Note: the PDK is modified. The flow below ran on ASAP7 with modified .lib files, in which the cells' delays, pin capacitances and power were randomly rescaled. The results are therefore not those of the original ASAP7. The other PDK files (.lef, .gds, wire RC) are unchanged.

File: src/rtl/step_ctrl_pkg.sv
// Shared types and defaults for the step control front end.
// Latency: n/a (types and constants only).
// Backpressure: n/a.
package step_ctrl_pkg;

  // Debouncer states: two stable levels, each with an arming state toward the other.
  typedef enum logic [1:0] {
    IDLE   = 2'b00,
    ARM_HI = 2'b01,
    HELD   = 2'b10,
    ARM_LO = 2'b11
  } deb_state_t;

  // One step per second and a 20 ms debounce window at 50 MHz.
  localparam int DEF_DIV         = 50_000_000;
  localparam int DEF_DEB_CYCLES  = 1_000_000;
  localparam int DEF_SYNC_STAGES = 2;

endpackage

File: src/rtl/btn_debounce.sv
// Synchronizes one raw button and emits a single-cycle press on a qualified rising level.
// Latency: press is high in the cycle after SYNC_STAGES + DEB_CYCLES cycles of stable high input.
// Backpressure: none; press is a fire-and-forget pulse.
module btn_debounce
  import step_ctrl_pkg::*;
#(
  parameter int DEB_CYCLES  = DEF_DEB_CYCLES,
  parameter int SYNC_STAGES = DEF_SYNC_STAGES
) (
  input  logic clk,
  input  logic rst_n,
  input  logic btn_raw,
  output logic press
);

  localparam int CW = $clog2(DEB_CYCLES + 1);
  localparam logic [CW-1:0] CNT_MAX = CW'(DEB_CYCLES);
  localparam logic [CW-1:0] CNT_ONE = CW'(1);

  logic [SYNC_STAGES-1:0] sync_q;
  logic                   synced;
  deb_state_t             state, state_nxt;
  logic [CW-1:0]          cnt, cnt_nxt;

  assign synced = sync_q[SYNC_STAGES-1];

  // Metastability chain: shift the raw button in at the bottom.
  always_ff @(posedge clk) begin
    if (!rst_n) sync_q <= '0;
    else        sync_q <= {sync_q[SYNC_STAGES-2:0], btn_raw};
  end

  // Debounce state and qualification counter.
  always_ff @(posedge clk) begin
    if (!rst_n) begin
      state <= IDLE;
      cnt   <= '0;
    end else begin
      state <= state_nxt;
      cnt   <= cnt_nxt;
    end
  end

  // Next state; press fires only on the ARM_HI -> HELD transition, so release is silent.
  // The counter stops at CNT_MAX because it only increments while below it.
  always_comb begin
    state_nxt = state;
    cnt_nxt   = cnt;
    press     = 1'b0;
    case (state)
      IDLE: begin
        if (synced) begin
          state_nxt = ARM_HI;
          cnt_nxt   = CNT_ONE;
        end
      end
      ARM_HI: begin
        if (!synced) begin
          state_nxt = IDLE;
        end else if (cnt == CNT_MAX) begin
          state_nxt = HELD;
          press     = 1'b1;
        end else begin
          cnt_nxt = cnt + CNT_ONE;
        end
      end
      HELD: begin
        if (!synced) begin
          state_nxt = ARM_LO;
          cnt_nxt   = CNT_ONE;
        end
      end
      ARM_LO: begin
        if (synced) begin
          state_nxt = HELD;
        end else if (cnt == CNT_MAX) begin
          state_nxt = IDLE;
        end else begin
          cnt_nxt = cnt + CNT_ONE;
        end
      end
      default: state_nxt = IDLE;
    endcase
  end

endmodule

File: src/rtl/step_ctrl.sv
// Button-driven direction/pause toggles plus a periodic one-cycle step enable for the LED rotator.
// Latency: step registered, period DIV; dir/paused toggle on the edge the debounced press is seen.
// Backpressure: none; the rotator must consume step on the cycle it is high.
module step_ctrl
  import step_ctrl_pkg::*;
#(
  parameter int DIV         = DEF_DIV,
  parameter int DEB_CYCLES  = DEF_DEB_CYCLES,
  parameter int SYNC_STAGES = DEF_SYNC_STAGES
) (
  input  logic clk,
  input  logic rst_n,
  input  logic btn_dir,
  input  logic btn_pause,
  output logic step,
  output logic dir,
  output logic paused
);

  localparam int PW = $clog2(DIV);
  localparam logic [PW-1:0] PRE_MAX = PW'(DIV - 1);
  localparam logic [PW-1:0] PRE_ONE = PW'(1);

  logic          press_dir;
  logic          press_pause;
  logic [PW-1:0] pre_cnt;

  btn_debounce #(
    .DEB_CYCLES  (DEB_CYCLES),
    .SYNC_STAGES (SYNC_STAGES)
  ) u_deb_dir (
    .clk     (clk),
    .rst_n   (rst_n),
    .btn_raw (btn_dir),
    .press   (press_dir)
  );

  btn_debounce #(
    .DEB_CYCLES  (DEB_CYCLES),
    .SYNC_STAGES (SYNC_STAGES)
  ) u_deb_pause (
    .clk     (clk),
    .rst_n   (rst_n),
    .btn_raw (btn_pause),
    .press   (press_pause)
  );

  // Prescaler: wraps every DIV cycles and registers step; frozen (count held) while paused.
  always_ff @(posedge clk) begin
    if (!rst_n) begin
      pre_cnt <= '0;
      step    <= 1'b0;
    end else if (paused) begin
      step <= 1'b0;
    end else if (pre_cnt == PRE_MAX) begin
      pre_cnt <= '0;
      step    <= 1'b1;
    end else begin
      pre_cnt <= pre_cnt + PRE_ONE;
      step    <= 1'b0;
    end
  end

  // Toggle registers; both can flip on the same edge.
  always_ff @(posedge clk) begin
    if (!rst_n) begin
      dir    <= 1'b1;
      paused <= 1'b0;
    end else begin
      if (press_dir)   dir    <= ~dir;
      if (press_pause) paused <= ~paused;
    end
  end

endmodule

File: config.mk
export PLATFORM = asap7
export DESIGN_NAME = step_ctrl
export DESIGN_NICKNAME = d
export VERILOG_FILES = /design/src/rtl/step_ctrl_pkg.sv /design/src/rtl/btn_debounce.sv /design/src/rtl/step_ctrl.sv
export SDC_FILE = /design/constraint.sdc
export NUM_CORES = 1
export LEC_CHECK = 0
export BC_NLDM_LIB_FILES = /design/modified/asap7sc7p5t_AO_RVT_FF_nldm_211120.lib /design/modified/asap7sc7p5t_INVBUF_RVT_FF_nldm_220122.lib /design/modified/asap7sc7p5t_OA_RVT_FF_nldm_211120.lib /design/modified/asap7sc7p5t_SIMPLE_RVT_FF_nldm_211120.lib /design/modified/asap7sc7p5t_SEQ_RVT_FF_nldm_220123.lib
export BUFFER_PORTS_ARGS = -buffer_cell BUFx2_ASAP7_75t_R
export CORE_MARGIN = 1
export CORE_UTILIZATION = 30
export CORNER = BC
export CTS_CLUSTER_SIZE = 8
export DETAILED_ROUTE_END_ITERATION = 16
export MAX_ROUTING_LAYER = M5
export PLACE_DENSITY = 0.53
export SYNTH_ARGS = -nofsm -noshare
export SYNTH_HDL_FRONTEND = slang
export SYNTH_SLANG_ARGS = --single-unit
export TNS_END_PERCENT = 30
File: constraint.sdc
# times in ps, capacitances in fF
create_clock -name clk -period 180 [get_ports clk]
set_clock_uncertainty 15 [all_clocks]
set_input_delay 9 -clock clk [delete_from_list [all_inputs] [get_ports clk]]
set_output_delay 9 -clock clk [all_outputs]
set_load 2 [all_outputs]
File: asap7_excerpts/config.mk
# Some lines of asap7/config.mk
# A value set with ?= is a default, which the design's own settings replace.
export DONT_USE_CELLS          = *x1p*_ASAP7* *xp*_ASAP7*
export DONT_USE_CELLS          += SDF* ICG*
export MIN_ROUTING_LAYER       ?= M2
export MIN_CLK_ROUTING_LAYER   ?= M4
export MAX_ROUTING_LAYER       ?= M7
File: asap7_excerpts/tech.lef
# Some lines of asap7/lef/asap7_tech_1x_201209.lef
LAYER M2
  TYPE ROUTING ;
  DIRECTION HORIZONTAL ;
  WIDTH 0.018 ;
  PITCH 0.045 0.036 ;
END M2
LAYER M3
  TYPE ROUTING ;
  DIRECTION VERTICAL ;
  PITCH 0.036 ;
  WIDTH 0.018 ;
END M3
LAYER M4
  TYPE ROUTING ;
  DIRECTION HORIZONTAL ;
  PITCH 0.048 ;
  WIDTH 0.024 ;
END M4
LAYER M5
  TYPE ROUTING ;
  DIRECTION VERTICAL ;
  PITCH 0.048 ;
  WIDTH 0.024 ;
END M5
LAYER M6
  TYPE ROUTING ;
  DIRECTION HORIZONTAL ;
  PITCH 0.064 ;
  WIDTH 0.032 ;
END M6
LAYER M7
  TYPE ROUTING ;
  DIRECTION VERTICAL ;
  PITCH 0.064 ;
  WIDTH 0.032 ;
  TYPE ROUTING ;
  DIRECTION VERTICAL ;
END M7
# Some lines of asap7/lef/asap7sc7p5t_28_R_1x_220121a.lef
SITE asap7sc7p5t
  CLASS CORE ;
  SIZE 0.054 BY 0.270 ;
END asap7sc7p5t
File: asap7_excerpts/setRC.tcl
# Some lines of asap7/setRC.tcl
# Resistance in kohm and capacitance in fF, per um of wire. Final timing uses extracted values instead.
set_layer_rc -layer M2 -resistance 4.62311E-02 -capacitance 1.84542E-01
set_layer_rc -layer M3 -resistance 3.63251E-02 -capacitance 1.53955E-01
set_layer_rc -layer M4 -resistance 2.03083E-02 -capacitance 1.89434E-01
set_layer_rc -layer M5 -resistance 1.93005E-02 -capacitance 1.71593E-01
set_layer_rc -layer M6 -resistance 1.18619E-02 -capacitance 1.76146E-01
set_layer_rc -layer M7 -resistance 1.25311E-02 -capacitance 1.47030E-01
set_wire_rc -signal -resistance 3.23151E-02 -capacitance 1.73323E-01
set_wire_rc -clock -resistance 5.13971E-02 -capacitance 1.44549E-01
File: asap7_excerpts/modified/cells.lib
/* modified .lib: these are not the original PDK's values */
/* An excerpt, not the whole library; the values are the modified ones that the flow read. It holds,
   for a selection of cell families, the type with the most instances after synthesis of run 1. Some
   cells of the worst setup path after layout of run 1 are included. Some of that path's arcs have
   their delay table, with only the index points near the path's slews and loads. Of an arc's
   conditions, only those that set its delay on the path are kept. Further tables are examples, with
   their first few index points only. Units and nominal conditions, the same in each file, are given
   once. Other cells, attributes and tables are omitted. */
/* /design/modified/asap7sc7p5t_AO_RVT_FF_nldm_211120.lib (modified) */
library (asap7sc7p5t_AO_RVT_FF_nldm_211120) {
  delay_model : table_lookup;
  capacitive_load_unit (1,ff);
  leakage_power_unit : "1pW";
  time_unit : "1ps";
  voltage_unit : "1V";
  input_threshold_pct_fall : 50;
  input_threshold_pct_rise : 50;
  nom_voltage : 0.77;
  output_threshold_pct_fall : 50;
  output_threshold_pct_rise : 50;
  slew_lower_threshold_pct_fall : 10;
  slew_lower_threshold_pct_rise : 10;
  slew_upper_threshold_pct_fall : 90;
  slew_upper_threshold_pct_rise : 90;
  lu_table_template (delay_template_7x7_x1) {
    variable_1 : input_net_transition;
    variable_2 : total_output_net_capacitance;
  }
  cell (AO21x1_ASAP7_75t_R) {
    area : 0.08748;
    leakage_power () {
      value : 63.9718;
    }
    pin (Y) {
      direction : output;
      function : "(A1 * A2) + (B)";
      timing () {
        related_pin : "A1";
        timing_sense : positive_unate;
        timing_type : combinational;
        cell_rise (delay_template_7x7_x1) {
          index_1 ("5, 10");
          index_2 ("0.72, 1.44");
          values ( \
            "6.15275, 7.2878", \
            "6.59085, 7.72775" \
          );
        }
      }
    }
    pin (A1) {
      direction : input;
      capacitance : 0.471206;
      rise_capacitance : 0.471206;
      fall_capacitance : 0.464814;
    }
    pin (A2) {
      direction : input;
      capacitance : 0.481971;
      rise_capacitance : 0.481971;
      fall_capacitance : 0.481841;
    }
    pin (B) {
      direction : input;
      capacitance : 0.482192;
      rise_capacitance : 0.476382;
      fall_capacitance : 0.482192;
    }
  }
}
/* /design/modified/asap7sc7p5t_INVBUF_RVT_FF_nldm_220122.lib (modified) */
library (asap7sc7p5t_INVBUF_RVT_FF_nldm_211120) {
  lu_table_template (delay_template_7x7_x1) {
    variable_1 : input_net_transition;
    variable_2 : total_output_net_capacitance;
  }
  cell (BUFx2_ASAP7_75t_R) {
    area : 0.0729;
    leakage_power () {
      value : 76.5412;
    }
    pin (Y) {
      direction : output;
      function : "A";
      timing () {
        related_pin : "A";
        timing_sense : positive_unate;
        timing_type : combinational;
        cell_rise (delay_template_7x7_x1) {
          index_1 ("5, 10, 20");
          index_2 ("1.44, 2.88");
          values ( \
            "7.18648, 8.48165", \
            "8.05, 9.34186", \
            "9.58031, 10.8641" \
          );
        }
      }
    }
    pin (A) {
      direction : input;
      capacitance : 0.571272;
      rise_capacitance : 0.571272;
      fall_capacitance : 0.570939;
    }
  }
  cell (INVx1_ASAP7_75t_R) {
    area : 0.04374;
    leakage_power () {
      value : 51.2074;
    }
    pin (Y) {
      direction : output;
      function : "!A";
      timing () {
        related_pin : "A";
        timing_sense : negative_unate;
        timing_type : combinational;
        cell_rise (delay_template_7x7_x1) {
          index_1 ("5, 10");
          index_2 ("0.72, 1.44");
          values ( \
            "3.60364, 4.97388", \
            "4.62915, 6.14069" \
          );
        }
      }
    }
    pin (A) {
      direction : input;
      capacitance : 0.451253;
      rise_capacitance : 0.451227;
      fall_capacitance : 0.451253;
    }
  }
}
/* /design/modified/asap7sc7p5t_OA_RVT_FF_nldm_211120.lib (modified) */
library (asap7sc7p5t_OA_RVT_FF_nldm_211120) {
  lu_table_template (delay_template_7x7_x1) {
    variable_1 : input_net_transition;
    variable_2 : total_output_net_capacitance;
  }
  cell (OAI21x1_ASAP7_75t_R) {
    area : 0.11664;
    leakage_power () {
      value : 84.2486;
    }
    pin (Y) {
      direction : output;
      function : "(!A1 * !A2) + (!B)";
      timing () {
        related_pin : "A1";
        timing_sense : negative_unate;
        timing_type : combinational;
        cell_rise (delay_template_7x7_x1) {
          index_1 ("5, 10");
          index_2 ("0.72, 1.44, 2.88");
          values ( \
            "6.02304, 7.53663, 10.4651", \
            "7.21232, 8.70217, 11.6396" \
          );
        }
      }
    }
    pin (A1) {
      direction : input;
      capacitance : 1.26399;
      rise_capacitance : 1.26399;
      fall_capacitance : 1.24942;
    }
    pin (A2) {
      direction : input;
      capacitance : 1.1005;
      rise_capacitance : 1.09916;
      fall_capacitance : 1.1005;
    }
    pin (B) {
      direction : input;
      capacitance : 1.40647;
      rise_capacitance : 1.40584;
      fall_capacitance : 1.40647;
    }
  }
}
/* /design/modified/asap7sc7p5t_SIMPLE_RVT_FF_nldm_211120.lib (modified) */
library (asap7sc7p5t_SIMPLE_RVT_FF_nldm_250407) {
  lu_table_template (delay_template_7x7) {
    variable_1 : input_net_transition;
    variable_2 : total_output_net_capacitance;
  }
  power_lut_template (power_template_7x7) {
    variable_1 : input_transition_time;
    variable_2 : total_output_net_capacitance;
  }
  cell (AND2x2_ASAP7_75t_R) {
    area : 0.08748;
    pin (Y) {
      direction : output;
      function : "(A * B)";
      timing () {
        related_pin : "B";
        timing_sense : positive_unate;
        timing_type : combinational;
        cell_rise (delay_template_7x7) {
          index_1 ("10, 20, 40");
          index_2 ("1.44, 2.88, 5.76");
          values ( \
            "11.0451, 12.7705, 15.7592", \
            "12.8851, 14.6095, 17.6124", \
            "15.318, 17.0773, 20.1151" \
          );
        }
      }
    }
    pin (A) {
      direction : input;
      capacitance : 0.492008;
      rise_capacitance : 0.492008;
      fall_capacitance : 0.482185;
    }
    pin (B) {
      direction : input;
      capacitance : 0.502;
      rise_capacitance : 0.501241;
      fall_capacitance : 0.502;
    }
  }
  cell (AND3x1_ASAP7_75t_R) {
    area : 0.08748;
    cell_leakage_power : 55.4548;
    leakage_power () {
      value : 55.4548;
    }
    pin (Y) {
      direction : output;
      function : "(A * B * C)";
      internal_power () {
        related_pin : "C";
        rise_power (power_template_7x7) {
          index_1 ("5, 10");
          index_2 ("0.72, 1.44, 2.88");
          values ( \
            "0.26073, 0.26781, 0.276355", \
            "0.253042, 0.260046, 0.268617" \
          );
        }
      }
    }
    pin (A) {
      direction : input;
      capacitance : 0.56839;
      rise_capacitance : 0.567607;
      fall_capacitance : 0.56839;
    }
    pin (B) {
      direction : input;
      capacitance : 0.532829;
      rise_capacitance : 0.532829;
      fall_capacitance : 0.52311;
    }
    pin (C) {
      direction : input;
      capacitance : 0.561513;
      rise_capacitance : 0.561513;
      fall_capacitance : 0.551126;
    }
  }
  cell (AND5x1_ASAP7_75t_R) {
    area : 0.11664;
    pin (Y) {
      direction : output;
      function : "(A * B * C * D * E)";
      timing () {
        related_pin : "E";
        timing_sense : positive_unate;
        timing_type : combinational;
        cell_rise (delay_template_7x7) {
          index_1 ("5, 10");
          index_2 ("5.76, 11.52, 23.04");
          values ( \
            "29.8479, 40.8279, 61.8543", \
            "30.2891, 41.2681, 62.2994" \
          );
        }
      }
    }
    pin (A) {
      direction : input;
      capacitance : 0.492229;
      rise_capacitance : 0.490605;
      fall_capacitance : 0.492229;
    }
    pin (B) {
      direction : input;
      capacitance : 0.453304;
      rise_capacitance : 0.453304;
      fall_capacitance : 0.44449;
    }
    pin (C) {
      direction : input;
      capacitance : 0.452075;
      rise_capacitance : 0.452075;
      fall_capacitance : 0.442475;
    }
    pin (D) {
      direction : input;
      capacitance : 0.451794;
      rise_capacitance : 0.451794;
      fall_capacitance : 0.441669;
    }
    pin (E) {
      direction : input;
      capacitance : 0.487552;
      rise_capacitance : 0.487552;
      fall_capacitance : 0.47667;
    }
  }
  cell (NAND2x1_ASAP7_75t_R) {
    area : 0.08748;
    cell_leakage_power : 113.185;
    leakage_power () {
      value : 113.185;
    }
    pin (Y) {
      direction : output;
      function : "(!A) + (!B)";
      timing () {
        related_pin : "B";
        timing_sense : negative_unate;
        timing_type : combinational;
        cell_rise (delay_template_7x7) {
          index_1 ("5, 10");
          index_2 ("0.72, 1.44");
          values ( \
            "3.61317, 4.82101", \
            "4.52624, 5.75151" \
          );
        }
      }
    }
    pin (A) {
      direction : input;
      capacitance : 0.949502;
      rise_capacitance : 0.949502;
      fall_capacitance : 0.919873;
    }
    pin (B) {
      direction : input;
      capacitance : 0.950884;
      rise_capacitance : 0.949467;
      fall_capacitance : 0.950884;
    }
  }
  cell (NOR2x1_ASAP7_75t_R) {
    area : 0.08748;
    cell_leakage_power : 60.0935;
    leakage_power () {
      value : 60.0935;
    }
    pin (Y) {
      direction : output;
      function : "(!A * !B)";
      timing () {
        related_pin : "A";
        timing_sense : negative_unate;
        timing_type : combinational;
        cell_rise (delay_template_7x7) {
          index_1 ("5, 10");
          index_2 ("0.72, 1.44");
          values ( \
            "3.5695, 4.56331", \
            "4.21066, 5.23619" \
          );
        }
      }
    }
    pin (A) {
      direction : input;
      capacitance : 0.806186;
      rise_capacitance : 0.779035;
      fall_capacitance : 0.806186;
    }
    pin (B) {
      direction : input;
      capacitance : 0.817101;
      rise_capacitance : 0.817101;
      fall_capacitance : 0.81565;
    }
  }
  cell (OR3x1_ASAP7_75t_R) {
    area : 0.08748;
    cell_leakage_power : 57.5173;
    leakage_power () {
      value : 57.5173;
    }
    pin (Y) {
      direction : output;
      function : "(A) + (B) + (C)";
      timing () {
        related_pin : "A";
        timing_sense : positive_unate;
        timing_type : combinational;
        cell_rise (delay_template_7x7) {
          index_1 ("5, 10, 20");
          index_2 ("0.72, 1.44, 2.88");
          values ( \
            "5.09262, 6.15371, 8.14256", \
            "5.81002, 6.87245, 8.86513", \
            "6.78994, 7.86767, 9.88762" \
          );
        }
      }
      internal_power () {
        related_pin : "C";
        rise_power (power_template_7x7) {
          index_1 ("5, 10");
          index_2 ("0.72, 1.44");
          values ( \
            "0.274963, 0.283961", \
            "0.268118, 0.275273" \
          );
        }
      }
    }
    pin (A) {
      direction : input;
      capacitance : 0.522956;
      rise_capacitance : 0.522956;
      fall_capacitance : 0.521974;
    }
    pin (B) {
      direction : input;
      capacitance : 0.49055;
      rise_capacitance : 0.481168;
      fall_capacitance : 0.49055;
    }
    pin (C) {
      direction : input;
      capacitance : 0.517014;
      rise_capacitance : 0.50653;
      fall_capacitance : 0.517014;
    }
  }
  cell (XNOR2x2_ASAP7_75t_R) {
    area : 0.16038;
    pin (Y) {
      direction : output;
      function : "(A * B) + (!A * !B)";
      timing () {
        related_pin : "B";
        timing_sense : negative_unate;
        timing_type : combinational;
        when : "!A";
        cell_fall (delay_template_7x7) {
          index_1 ("5, 10, 20");
          index_2 ("1.44, 2.88");
          values ( \
            "21.6128, 23.8961", \
            "22.6689, 24.9477", \
            "24.35, 26.6299" \
          );
        }
      }
    }
    pin (A) {
      direction : input;
      capacitance : 0.76839;
      rise_capacitance : 0.763839;
      fall_capacitance : 0.76839;
    }
    pin (B) {
      direction : input;
      capacitance : 0.720181;
      rise_capacitance : 0.720181;
      fall_capacitance : 0.651934;
    }
  }
  cell (XOR2x2_ASAP7_75t_R) {
    area : 0.16038;
    cell_leakage_power : 159.297;
    leakage_power () {
      value : 159.297;
    }
    pin (Y) {
      direction : output;
      function : "(A * !B) + (!A * B)";
    }
    pin (A) {
      direction : input;
      capacitance : 0.707036;
      rise_capacitance : 0.65229;
      fall_capacitance : 0.707036;
    }
    pin (B) {
      direction : input;
      capacitance : 0.768035;
      rise_capacitance : 0.768035;
      fall_capacitance : 0.763392;
    }
  }
}
/* /design/modified/asap7sc7p5t_SEQ_RVT_FF_nldm_220123.lib (modified) */
library (asap7sc7p5t_SEQ_RVT_FF_nldm_220123) {
  lu_table_template (delay_template_7x7) {
    variable_1 : input_net_transition;
    variable_2 : total_output_net_capacitance;
  }
  power_lut_template (passive_power_template_7x1) {
    variable_1 : input_transition_time;
  }
  cell (DFFHQNx1_ASAP7_75t_R) {
    area : 0.2916;
    leakage_power () {
      value : 195.907;
    }
    pin (QN) {
      direction : output;
      function : "IQN";
      timing () {
        related_pin : "CLK";
        timing_sense : non_unate;
        timing_type : rising_edge;
        cell_rise (delay_template_7x7) {
          index_1 ("5, 10");
          index_2 ("2.88, 5.76");
          values ( \
            "36.153, 43.9021", \
            "37.4614, 45.2279" \
          );
        }
      }
    }
    pin (CLK) {
      direction : input;
      capacitance : 0.386287;
      rise_capacitance : 0.382912;
      fall_capacitance : 0.386287;
      internal_power () {
        when : "(!D * !QN)";
        fall_power (passive_power_template_7x1) {
          index_1 ("5, 10, 20");
          values ( \
            "0.525555, 0.521313, 0.517537" \
          );
        }
      }
    }
    pin (D) {
      direction : input;
      capacitance : 0.459799;
      rise_capacitance : 0.459799;
      fall_capacitance : 0.458249;
    }
    ff (IQN,IQNN) {
      clocked_on : "CLK";
      next_state : "!D";
    }
  }
}
# results with the modified .lib
== Word level (Yosys, flattened, before mapping) ==
Index checks and enable logic that the tools add are counted.
Widths: inputs -> output; s select.
Storage, ports and cells
  output and inout bits: 3
  flip-flop bits (word level): 77
  bits of input ports: 4
Operators by class
  equality and inequality tests: 21
  muxes and demuxes: 34
  reduce and logical (&&, ||, !) cells: 7
  add/subtract/negate cells: 3
  bitwise logic cells: 3
Operators with widths (number)
  $mux 20: 10
  $pmux 20 s4: 2
  $add 20x1->20 const B: 2
  $eq 20x20->1 const B: 2
  $add 26x1->26 const B: 1
  $eq 26x26->1 const B: 1
  $mux 26: 1
  $mux 2: 12
  $pmux 2 s4: 2
  $reduce_and 4->1: 4
  $eq 2x2->1 const B: 4
  $ne 2x1->1 const B: 4
  $ne 2x2->1 const B: 4
  $mux 1: 7
  $ne 3x1->1 const B: 2
  $ne 3x3->1 const B: 2
  $eq 2x1->1 const B: 2
  $logic_not 2->1: 2
  $not 1->1: 3
  $reduce_or 2->1: 1

== Depth between registers and ports, before layout ==
Gate-level depths: netlist of run 1.
  depth after elaboration: 4
  gate-level depth with buffers: 6
  gate-level depth less buffers: 5

== Hierarchy ==
From an unflattened synthesis of run 1, not the netlist that was laid out.
Unflattened totals
  cell total of the unflattened synthesis: 369
  area, all modules: 52.153 µm²
By module, submodules not included
  btn_debounce: times used 2, cells each 114, sequential area each 6.998 µm², area each 15.892 µm²
  step_ctrl: times used 1, cells each 141, sequential area each 8.456 µm², area each 20.368 µm²

== Least setup slack after synthesis of run 1 ==
OpenSTA, ideal clock, no wires.
  path kind: register to register
  start point: register u_deb_dir.cnt[10]
  end point: register dir
  slack: 31.9 ps
  setup time: 12.7 ps
  arrival time: 120.4 ps
  period minus slack after synthesis: 148.1 ps
  stages on the path, launching flop included: 6
  buffers on the path: 0
  path through: DFFHQNx1 AND2x2 AND5x1 AND5x1 XNOR2x2 NAND2x1
Between the ends
  word-level cells in the longest chain between the ends: 4
RTL lines
  from (decl): line btn_debounce.sv:23  | logic [CW-1:0] cnt, cnt_nxt;
  from (signal assigned): line btn_debounce.sv:40  | cnt <= cnt_nxt;
  $eq 20x20->1: line btn_debounce.sv:60  | end else if (cnt == CNT_MAX) begin
  $mux 1: line btn_debounce.sv:60
  $mux 1: line btn_debounce.sv:58  | if (!synced) begin
  $mux 1: line btn_debounce.sv:50  | case (state)
  to (signal assigned): line step_ctrl.sv:70  | if (press_dir) dir <= ~dir;
  to (decl): line step_ctrl.sv:16  | output logic dir,
No other way between the ends.
A chain may end at the register's enable or synchronous reset.

== Worst setup path in the final report of run 1 ==
  start point: register u_deb_dir.cnt[11]
  end point: register dir
Same word-level chain as after synthesis.

== The excerpt's cells in the synthesized netlist of run 1 ==
Instances and area
  DFFHQNx1: number 77, area of all instances 22.453 µm²
  AND3x1: number 36, area of all instances 3.149 µm²
  OR3x1: number 33, area of all instances 2.887 µm²
  NAND2x1: number 32, area of all instances 2.799 µm²
  AND2x2: number 24, area of all instances 2.100 µm²
  INVx1: number 20, area of all instances 0.875 µm²
  XOR2x2: number 17, area of all instances 2.726 µm²
  OAI21x1: number 11, area of all instances 1.283 µm²
  NOR2x1: number 9, area of all instances 0.787 µm²
  BUFx2: number 8, area of all instances 0.583 µm²
  AO21x1: number 5, area of all instances 0.437 µm²
  XNOR2x2: number 3, area of all instances 0.481 µm²
  AND5x1: number 2, area of all instances 0.233 µm²
  types not in the excerpt (23): number 109, area of all instances 12.714 µm²
  all cells: number 386, area of all instances 53.509 µm²

== Slew, load and delay along the final worst setup path of run 1 ==
With extracted wires. A load is pins plus wire; the timer also models wire resistance, so a delay can differ from the table's value at that load.
Start of the path
  path kind: register to register
  clock arrival at the launching flip-flop: 24.8 ps
Arcs
  DFFHQNx1: pins CLK to QN, edges rise to rise, wire delay to the input 0.0 ps, slew at the input 9.6 ps, load capacitance 4.31 fF, cell delay 41.1 ps, arrival at the output 65.9 ps
  AND2x2: pins B to Y, edges rise to rise, wire delay to the input 0.2 ps, slew at the input 29.8 ps, load capacitance 0.69 fF, cell delay 13.2 ps, arrival at the output 79.3 ps
  AND5x1: pins E to Y, edges rise to rise, wire delay to the input 0.1 ps, slew at the input 4.6 ps, load capacitance 3.09 fF, cell delay 24.6 ps, arrival at the output 103.9 ps
  AND5x1: pins D to Y, edges rise to rise, wire delay to the input 0.3 ps, slew at the input 17.9 ps, load capacitance 0.80 fF, cell delay 21.4 ps, arrival at the output 125.6 ps
  XNOR2x2: pins B to Y, edges rise to fall, wire delay to the input 0.1 ps, slew at the input 8.8 ps, load capacitance 0.99 fF, cell delay 21.7 ps, arrival at the output 147.3 ps
  NAND2x1: pins B to Y, edges fall to rise, wire delay to the input 0.1 ps, slew at the input 6.4 ps, load capacitance 0.59 fF, cell delay 3.6 ps, arrival at the output 151.1 ps
  BUFx2: pins A to Y, edges rise to rise, wire delay to the input 0.0 ps, slew at the input 7.5 ps, load capacitance 0.49 fF, cell delay 6.8 ps, arrival at the output 157.9 ps
At the end point
  arrival time: 157.9 ps
  required time: 182.7 ps
  slack: 24.8 ps

# results with the modified .lib
==> results.ini, run 1 <==
[detailed_routing]
routed_wl_um = 816
drc_errors = 0
vias = 3322
drtAntennaViolNets = 0
drt_iter0_drc = 109
drt_first_pass_iters = 4
wire_per_inst_um = 1.594
via_per_inst = 6.488

[floorplan]
core_um2 = 175.7
fp.dieW_um = 15.36
ios = 7
initial_core_util_pct = 30.45
die_height_um = 15.36
die_area_um2 = 235.8
rows = 49

[clock_tree]
h-tree-depth = 3
clock_path_buffers = 2
cts_tree = built
cts_buffers = 9
post_cts_resized = 0
cts_root_buf = BUFx4
clk_pin_slew_ps = 10
clk_latency_ps = 26
clock-sinks = 77
postCtsSetupBuffers = 0

[status]
status = finished, violations left
violations = negative hold slack

[timing]
worst_pin_slew_ps = 43.61
rsz0062_at_grt = false
hold_ws_ps = -0.2941
final-hold-violation-count = 1
min_period_over_period_pct = 86.23
setup_ws_ps = 24.79
fin_crit_ps = 155.2
tns_ps = 0
drv_slew = 0
slew_headroom_pct = 86.37
finalSetupViolCount = 0
max_freq_mhz = 6443

[synthesis]
async_flop_share_pct = 0
synth_top_cell_by_area = DFFHQNx1
synthAdderAreaFrac_pct = 0
synth-main-ff-cell = DFFHQNx1
synth.distinct_cells = 36
yosysSeqAreaShare_pct = 41.96
synth_comb_area_leader = simple AND/OR/NAND/NOR gates
ys_warn_count = 1
synth_compound_gate_area_share_pct = 7.984
synthTopCellsByArea = DFFHQNx1, AND3x1, OR3x1, NAND2x1, XOR2x2
synth-simple-area-share_pct = 37.74
synth_fp_nets = 390
synthXorXnorAreaFrac_pct = 8.610
avgSynthCellArea_um2 = 0.1386
synth_top_area_share_pct = 41.96
synth.most_common_cell = DFFHQNx1
postSynthCellCount = 386
synth.top_cells.by_count = DFFHQNx1, AND3x1, OR3x1
ys_ff_latch = 77
netlist_area_um2 = 53.51

[final_layout]
antenna_cells = 0
fillers = 804
final_util_pct = 33.39
drive_gt1_share_pct = 30.19
fin_cells = 512
num-nets-final = 413
area_growth_pct = 9.672
fin_area_um2 = 58.68

[grt]
globalRouteOverflowTotal = 0
grt-busiest-layer = M2
grt_pass1_vias = 3156
grt_use_m2_pct = 10.50
grt_max_degree = 21
grt_pass1_wl_mm = 1.406
gr-usage-m3_pct = 8.791
use_m4_pct = 2.198
grt_util_all_layers_pct = 6.060

[flow_run]
cap_violations = 0

[placement]
place_inst = 482
hpwl_um = 551.5
gp_congestion = 0.5968
dp_slack_ps = 26.83
placed_area_um2 = 56.10
portBuffers = 6

[setup_path]
rrSetupSlack_ps = 25
crit_path_max_incr_delay_ps = 41
critPathCaptureType = flop
reg2reg_depth = 6
critPathLaunchType = flop
path_class = flop to flop
crit_arrival_ps = 158
required_ps = 183
r2r-start = u_deb_dir.cnt[11]$_SDFFE_PN0P_
critPathTopFamily = simple AND/OR/NAND/NOR gates
critPathMaxFanout = 7
slowest_stage = DFFHQNx1
cp_common_cell = AND5x1
worstReg2RegEnd = dir$_SDFFE_PN1P_
path_buf_inv = 1
crit_chain = AND2x2 > AND5x1 > AND5x1 > XNOR2x2 > NAND2x1 > BUFx2

[power_and_ir_drop]
p_leak_uw = 0.03910
p_per_area_nw_per_um2 = 14290
ir_worst_vdd_mv = 2.899

[min_path]
holdPathStages = 5
min_to = u_deb_dir.cnt[1]$_SDFFE_PN0P_
hold_start = rst_n
hold_class = input port to flop

metal layers:
metal / up-vias / wire length [um] / share of wire, %
M7: - / 0 / 0
M6: 0 / 0 / 0
M5: 0 / 16 / 2.0
M4: 18 / 42 / 5.1
M3: 73 / 388 / 48
M2: 1835 / 368 / 45
M1: 1396 / - / -
tightest hold or removal path, delay by kind of cell:
kind / cells / cell delay (ps)
buf+inv: 3 / 24
simple gates: 1 / 9
compound gates: 1 / 8
power by group:
part           internal, uW  total, uW  switching [uW]
Combinational          15.2       37.3            22.1
Clock                   127        326             199
Sequential              471        476            4.34
Total                   613        838             225
stage by stage:
step	power [uW]	hold slack, ps
after global routing	869.9	0.2138
after global placement	519.5	0.1159
final	838.4	-0.2941
after floorplan	515.3	-6.204
after CTS	850.8	0.08641
after detailed placement	519.7	0.1920
how the worst max path moves through the flow:
stage,start,endpoint,cells after the start
after global placement,pre_cnt[4]$_SDFFE_PN0N_,pre_cnt[25]$_SDFFE_PN0N_,5
after global routing,u_deb_dir.cnt[11]$_SDFFE_PN0P_,dir$_SDFFE_PN1P_,6
after detailed placement,pre_cnt[2]$_SDFFE_PN0N_,pre_cnt[25]$_SDFFE_PN0N_,5
after floorplan,u_deb_dir.cnt[10]$_SDFFE_PN0P_,dir$_SDFFE_PN1P_,5
after CTS,u_deb_dir.cnt[11]$_SDFFE_PN0P_,dir$_SDFFE_PN1P_,6
final,u_deb_dir.cnt[11]$_SDFFE_PN0P_,dir$_SDFFE_PN1P_,6
logic make-up (layout without fill, tap and decap cells):
logic type	Yosys count	after routing
and+or+nand+nor	211	211
xor gates and xnor gates	28	28
DFF	77	77
AOI/OAI and AO/OA	37	37
buffers and inverters	33	61
cell usage in the layout, fill, tap and decap left out, types with 6 or more instances in the layout:
cell / count
DFFHQNx1: 77
OR4x1: 26
OR2x2: 14
NOR2x1: 9
AND3x1: 36
NAND2x1: 32
AND4x1: 6
INVx1: 21
BUFx4: 9
OR5x1: 12
AND2x2: 24
XOR2x2: 17
OAI21x1: 11
OA21x2: 8
BUFx2: 20
OR3x1: 33
cell type report:
class,count,area [um^2],share of cell area [%]
multi-input combinational,276,29.07,49.54
sequential,77,22.45,38.26
tap,98,2.858,4.870
timing repair buffer,24,1.808,3.081
clock buffer,10,1.035,1.764
inverter,21,0.9331,1.590
clock inverter,6,0.5249,0.8944
state kept, by name, summed over array words and instances, names as in the netlist:
| register | flops |
|---|---|
| dir | 1 |
| paused | 1 |
| pre_cnt | 26 |
| step | 1 |
| u_deb_dir.cnt | 20 |
| u_deb_dir.state | 2 |
| u_deb_dir.sync_q | 2 |
| u_deb_pause.cnt | 20 |
| u_deb_pause.state | 2 |
| u_deb_pause.sync_q | 2 |
timing repair:
item                                    in CTS  in global routing
hold buffers                                14                  0
hold endpoints to repair                    23                  0
endpoints found under the setup margin       0                  0
Note: power is estimated with default switching activity, not from simulation.
==> run 2, diff against run 1 <==
==> constraint.sdc (replaced) <==
# times in ps, capacitances in fF
create_clock -name clk -period 170 [get_ports clk]
set_clock_uncertainty 15 [all_clocks]
set_input_delay 8.5 -clock clk [delete_from_list [all_inputs] [get_ports clk]]
set_output_delay 8.5 -clock clk [all_outputs]
set_load 2 [all_outputs]
# results with the modified .lib
==> results.ini, run 2 (same netlist as run 1, synthesis figures left out) <==
[status]
status = finished, final reports clean

[detailed_routing]
routed_wl_um = 835  ; +2.3%
drtAntennaViolNets = 0  ; unchanged
vias = 3355  ; +0.99%
drt_first_pass_iters = 3  ; -1
via_per_inst = 6.477  ; -0.18%
wire_per_inst_um = 1.612  ; +1.1%
drc_errors = 0  ; unchanged
drt_iter0_drc = 69  ; -37%

[final_layout]
fin_cells = 518  ; +1.2%
largest_reg_flops = 26  ; unchanged
regMostFlops = pre_cnt
final_util_pct = 33.73  ; +0.34 points
antenna_cells = 0  ; unchanged
drive_gt1_share_pct = 31.19  ; +1.0 points
final_common_cell = DFFHQNx1
num-nets-final = 419  ; +1.5%
area_growth_pct = 10.79
mostFrequentLayoutCells = DFFHQNx1, AND3x1, OR3x1
top_regs = pre_cnt: 26 flops, u_deb_dir.cnt: 20 flops, u_deb_pause.cnt: 20 flops

[floorplan]
rows = 49  ; unchanged
initial_core_util_pct = 30.45  ; unchanged
core_um2 = 175.7  ; unchanged
ios = 7  ; unchanged
die_height_um = 15.36  ; unchanged
die_area_um2 = 235.8  ; unchanged
fp.dieW_um = 15.36  ; unchanged

[setup_path]
required_ps = 174  ; -9 ps
critPathMaxFanout = 9  ; +2
worstReg2RegEnd = u_deb_pause.cnt[19]$_SDFFE_PN0P_
critPathCaptureType = flop
r2r-start = u_deb_pause.state[1]$_SDFFE_PN0P_
reg2reg_depth = 5  ; -1
path_class = flop to flop
crit_arrival_ps = 153  ; -5 ps
rrSetupSlack_ps = 20  ; -4 ps
critPathLaunchType = flop

[clock_tree]
cts_buffers = 9  ; unchanged
clk_pin_slew_ps = 9  ; about the same
cts_root_buf = BUFx4
h-tree-depth = 3  ; unchanged
clk_latency_ps = 26  ; about the same
clock-sinks = 77  ; unchanged
clock_path_buffers = 2  ; unchanged
postCtsSetupBuffers = 0  ; unchanged
cts_tree = built

[min_path]
hold_start = rst_n
hold_class = input port to flop
min_to = u_deb_dir.cnt[1]$_SDFFE_PN0P_
holdPathStages = 5  ; unchanged

[power_and_ir_drop]
p_per_area_nw_per_um2 = 15350  ; +7.4%
ir_worst_vdd_mv = 3.498  ; +21%
p_leak_uw = 0.03968  ; +1.5%

[placement]
place_inst = 488  ; +1.2%
portBuffers = 6  ; unchanged
gp_congestion = 0.6039  ; +1.2%
hpwl_um = 566.1  ; +2.6%

[grt]
grt_max_degree = 21  ; unchanged
globalRouteOverflowTotal = 0  ; unchanged
grt_util_all_layers_pct = 6.113  ; +0.053 points
grt_pass1_vias = 3167  ; +0.35%
grt_pass1_wl_mm = 1.414  ; +0.57%

[flow_run]
cap_violations = 0  ; unchanged

[timing]
rsz0062_at_grt = false
min_period_over_period_pct = 87.95  ; +1.7 points
tns_ps = 0  ; unchanged
drv_slew = 0  ; unchanged
max_freq_mhz = 6688  ; +3.8%
finalSetupViolCount = 0  ; unchanged
final-hold-violation-count = 0  ; -1
slew_headroom_pct = 86.63  ; +0.25 points
worst_pin_slew_ps = 42.79  ; -0.8116 ps
fin_crit_ps = 149.5  ; -5.697 ps

run 2: worst max path at each step:
| stage | startpoint | endpoint | cells after the start |
|---|---|---|---|
| final | u_deb_pause.state[1]$_SDFFE_PN0P_ | u_deb_pause.cnt[19]$_SDFFE_PN0P_ | 5 |
| after global routing | u_deb_pause.state[1]$_SDFFE_PN0P_ | u_deb_pause.cnt[10]$_SDFFE_PN0P_ | 5 |
| after CTS | u_deb_pause.state[1]$_SDFFE_PN0P_ | u_deb_pause.cnt[19]$_SDFFE_PN0P_ | 5 |
| after detailed placement | u_deb_pause.state[1]$_SDFFE_PN0P_ | u_deb_pause.cnt[19]$_SDFFE_PN0P_ | 5 |
| after global placement | u_deb_pause.state[1]$_SDFFE_PN0P_ | u_deb_pause.cnt[10]$_SDFFE_PN0P_ | 5 |
| after floorplan | u_deb_dir.cnt[10]$_SDFFE_PN0P_ | dir$_SDFFE_PN1P_ | 5 |
run 2: area by class of cell:
class / instances / area (um^2)
Fill cell: 828 / 116.5
Multi-Input combinational cell: 276 / 29.07
Sequential cell: 77 / 22.45
Tap cell: 98 / 2.858
Timing Repair Buffer: 30 / 2.333
Clock buffer: 14 / 1.502
Inverter: 21 / 0.9331
Clock inverter: 2 / 0.1312
run 2: metal layers:
metal	wire length, um	global-route usage, %	up-vias
M1	-	-	1408
M2	380	10.56	1870
M3	401	8.896	63
M4	37	2.113	14
M5	16	1.453	0
M6	0	-	0
M7	0	-	-
run 2: power breakdown:
part | leakage (uW) | switching (uW) | internal, uW | total (uW)
Sequential | 0.0164 | 5.58 | 500 | 505
Clock | 0.00112 | 199 | 167 | 366
Combinational | 0.0221 | 22.6 | 16.2 | 38.8
Total | 0.0397 | 227 | 683 | 910
run 2: critical path, stage by stage, from the launching register on:
cell and delay (ps):
DFFHQNx1 38, XNOR2x1 22, OR4x1 22, OR3x2 14, XOR2x2 20, AND2x2 9
run 2: stage by stage:
| step | power [uW] | hold WS [ps] | worst slack (ps) | area (um^2) |
|---|---|---|---|---|
| floorplan | 545.6 | -6.704 | 21.92 | 53.51 |
| global placement | 550.2 | -0.3512 | 19.30 | 56.63 |
| detailed placement | 550.6 | -0.3220 | 17.71 | 56.63 |
| CTS | 920.7 | 0.2268 | 21.42 | 59.28 |
| global route | 945.0 | 0.7143 | 17.29 | 59.28 |
| finish | 909.8 | 1.054 | 20.49 | 59.28 |
run 2: repair_timing:
item,in CTS,in global routing
hold buffers,14,0
endpoints found under the hold margin,23,0
gates resized for setup,0,0
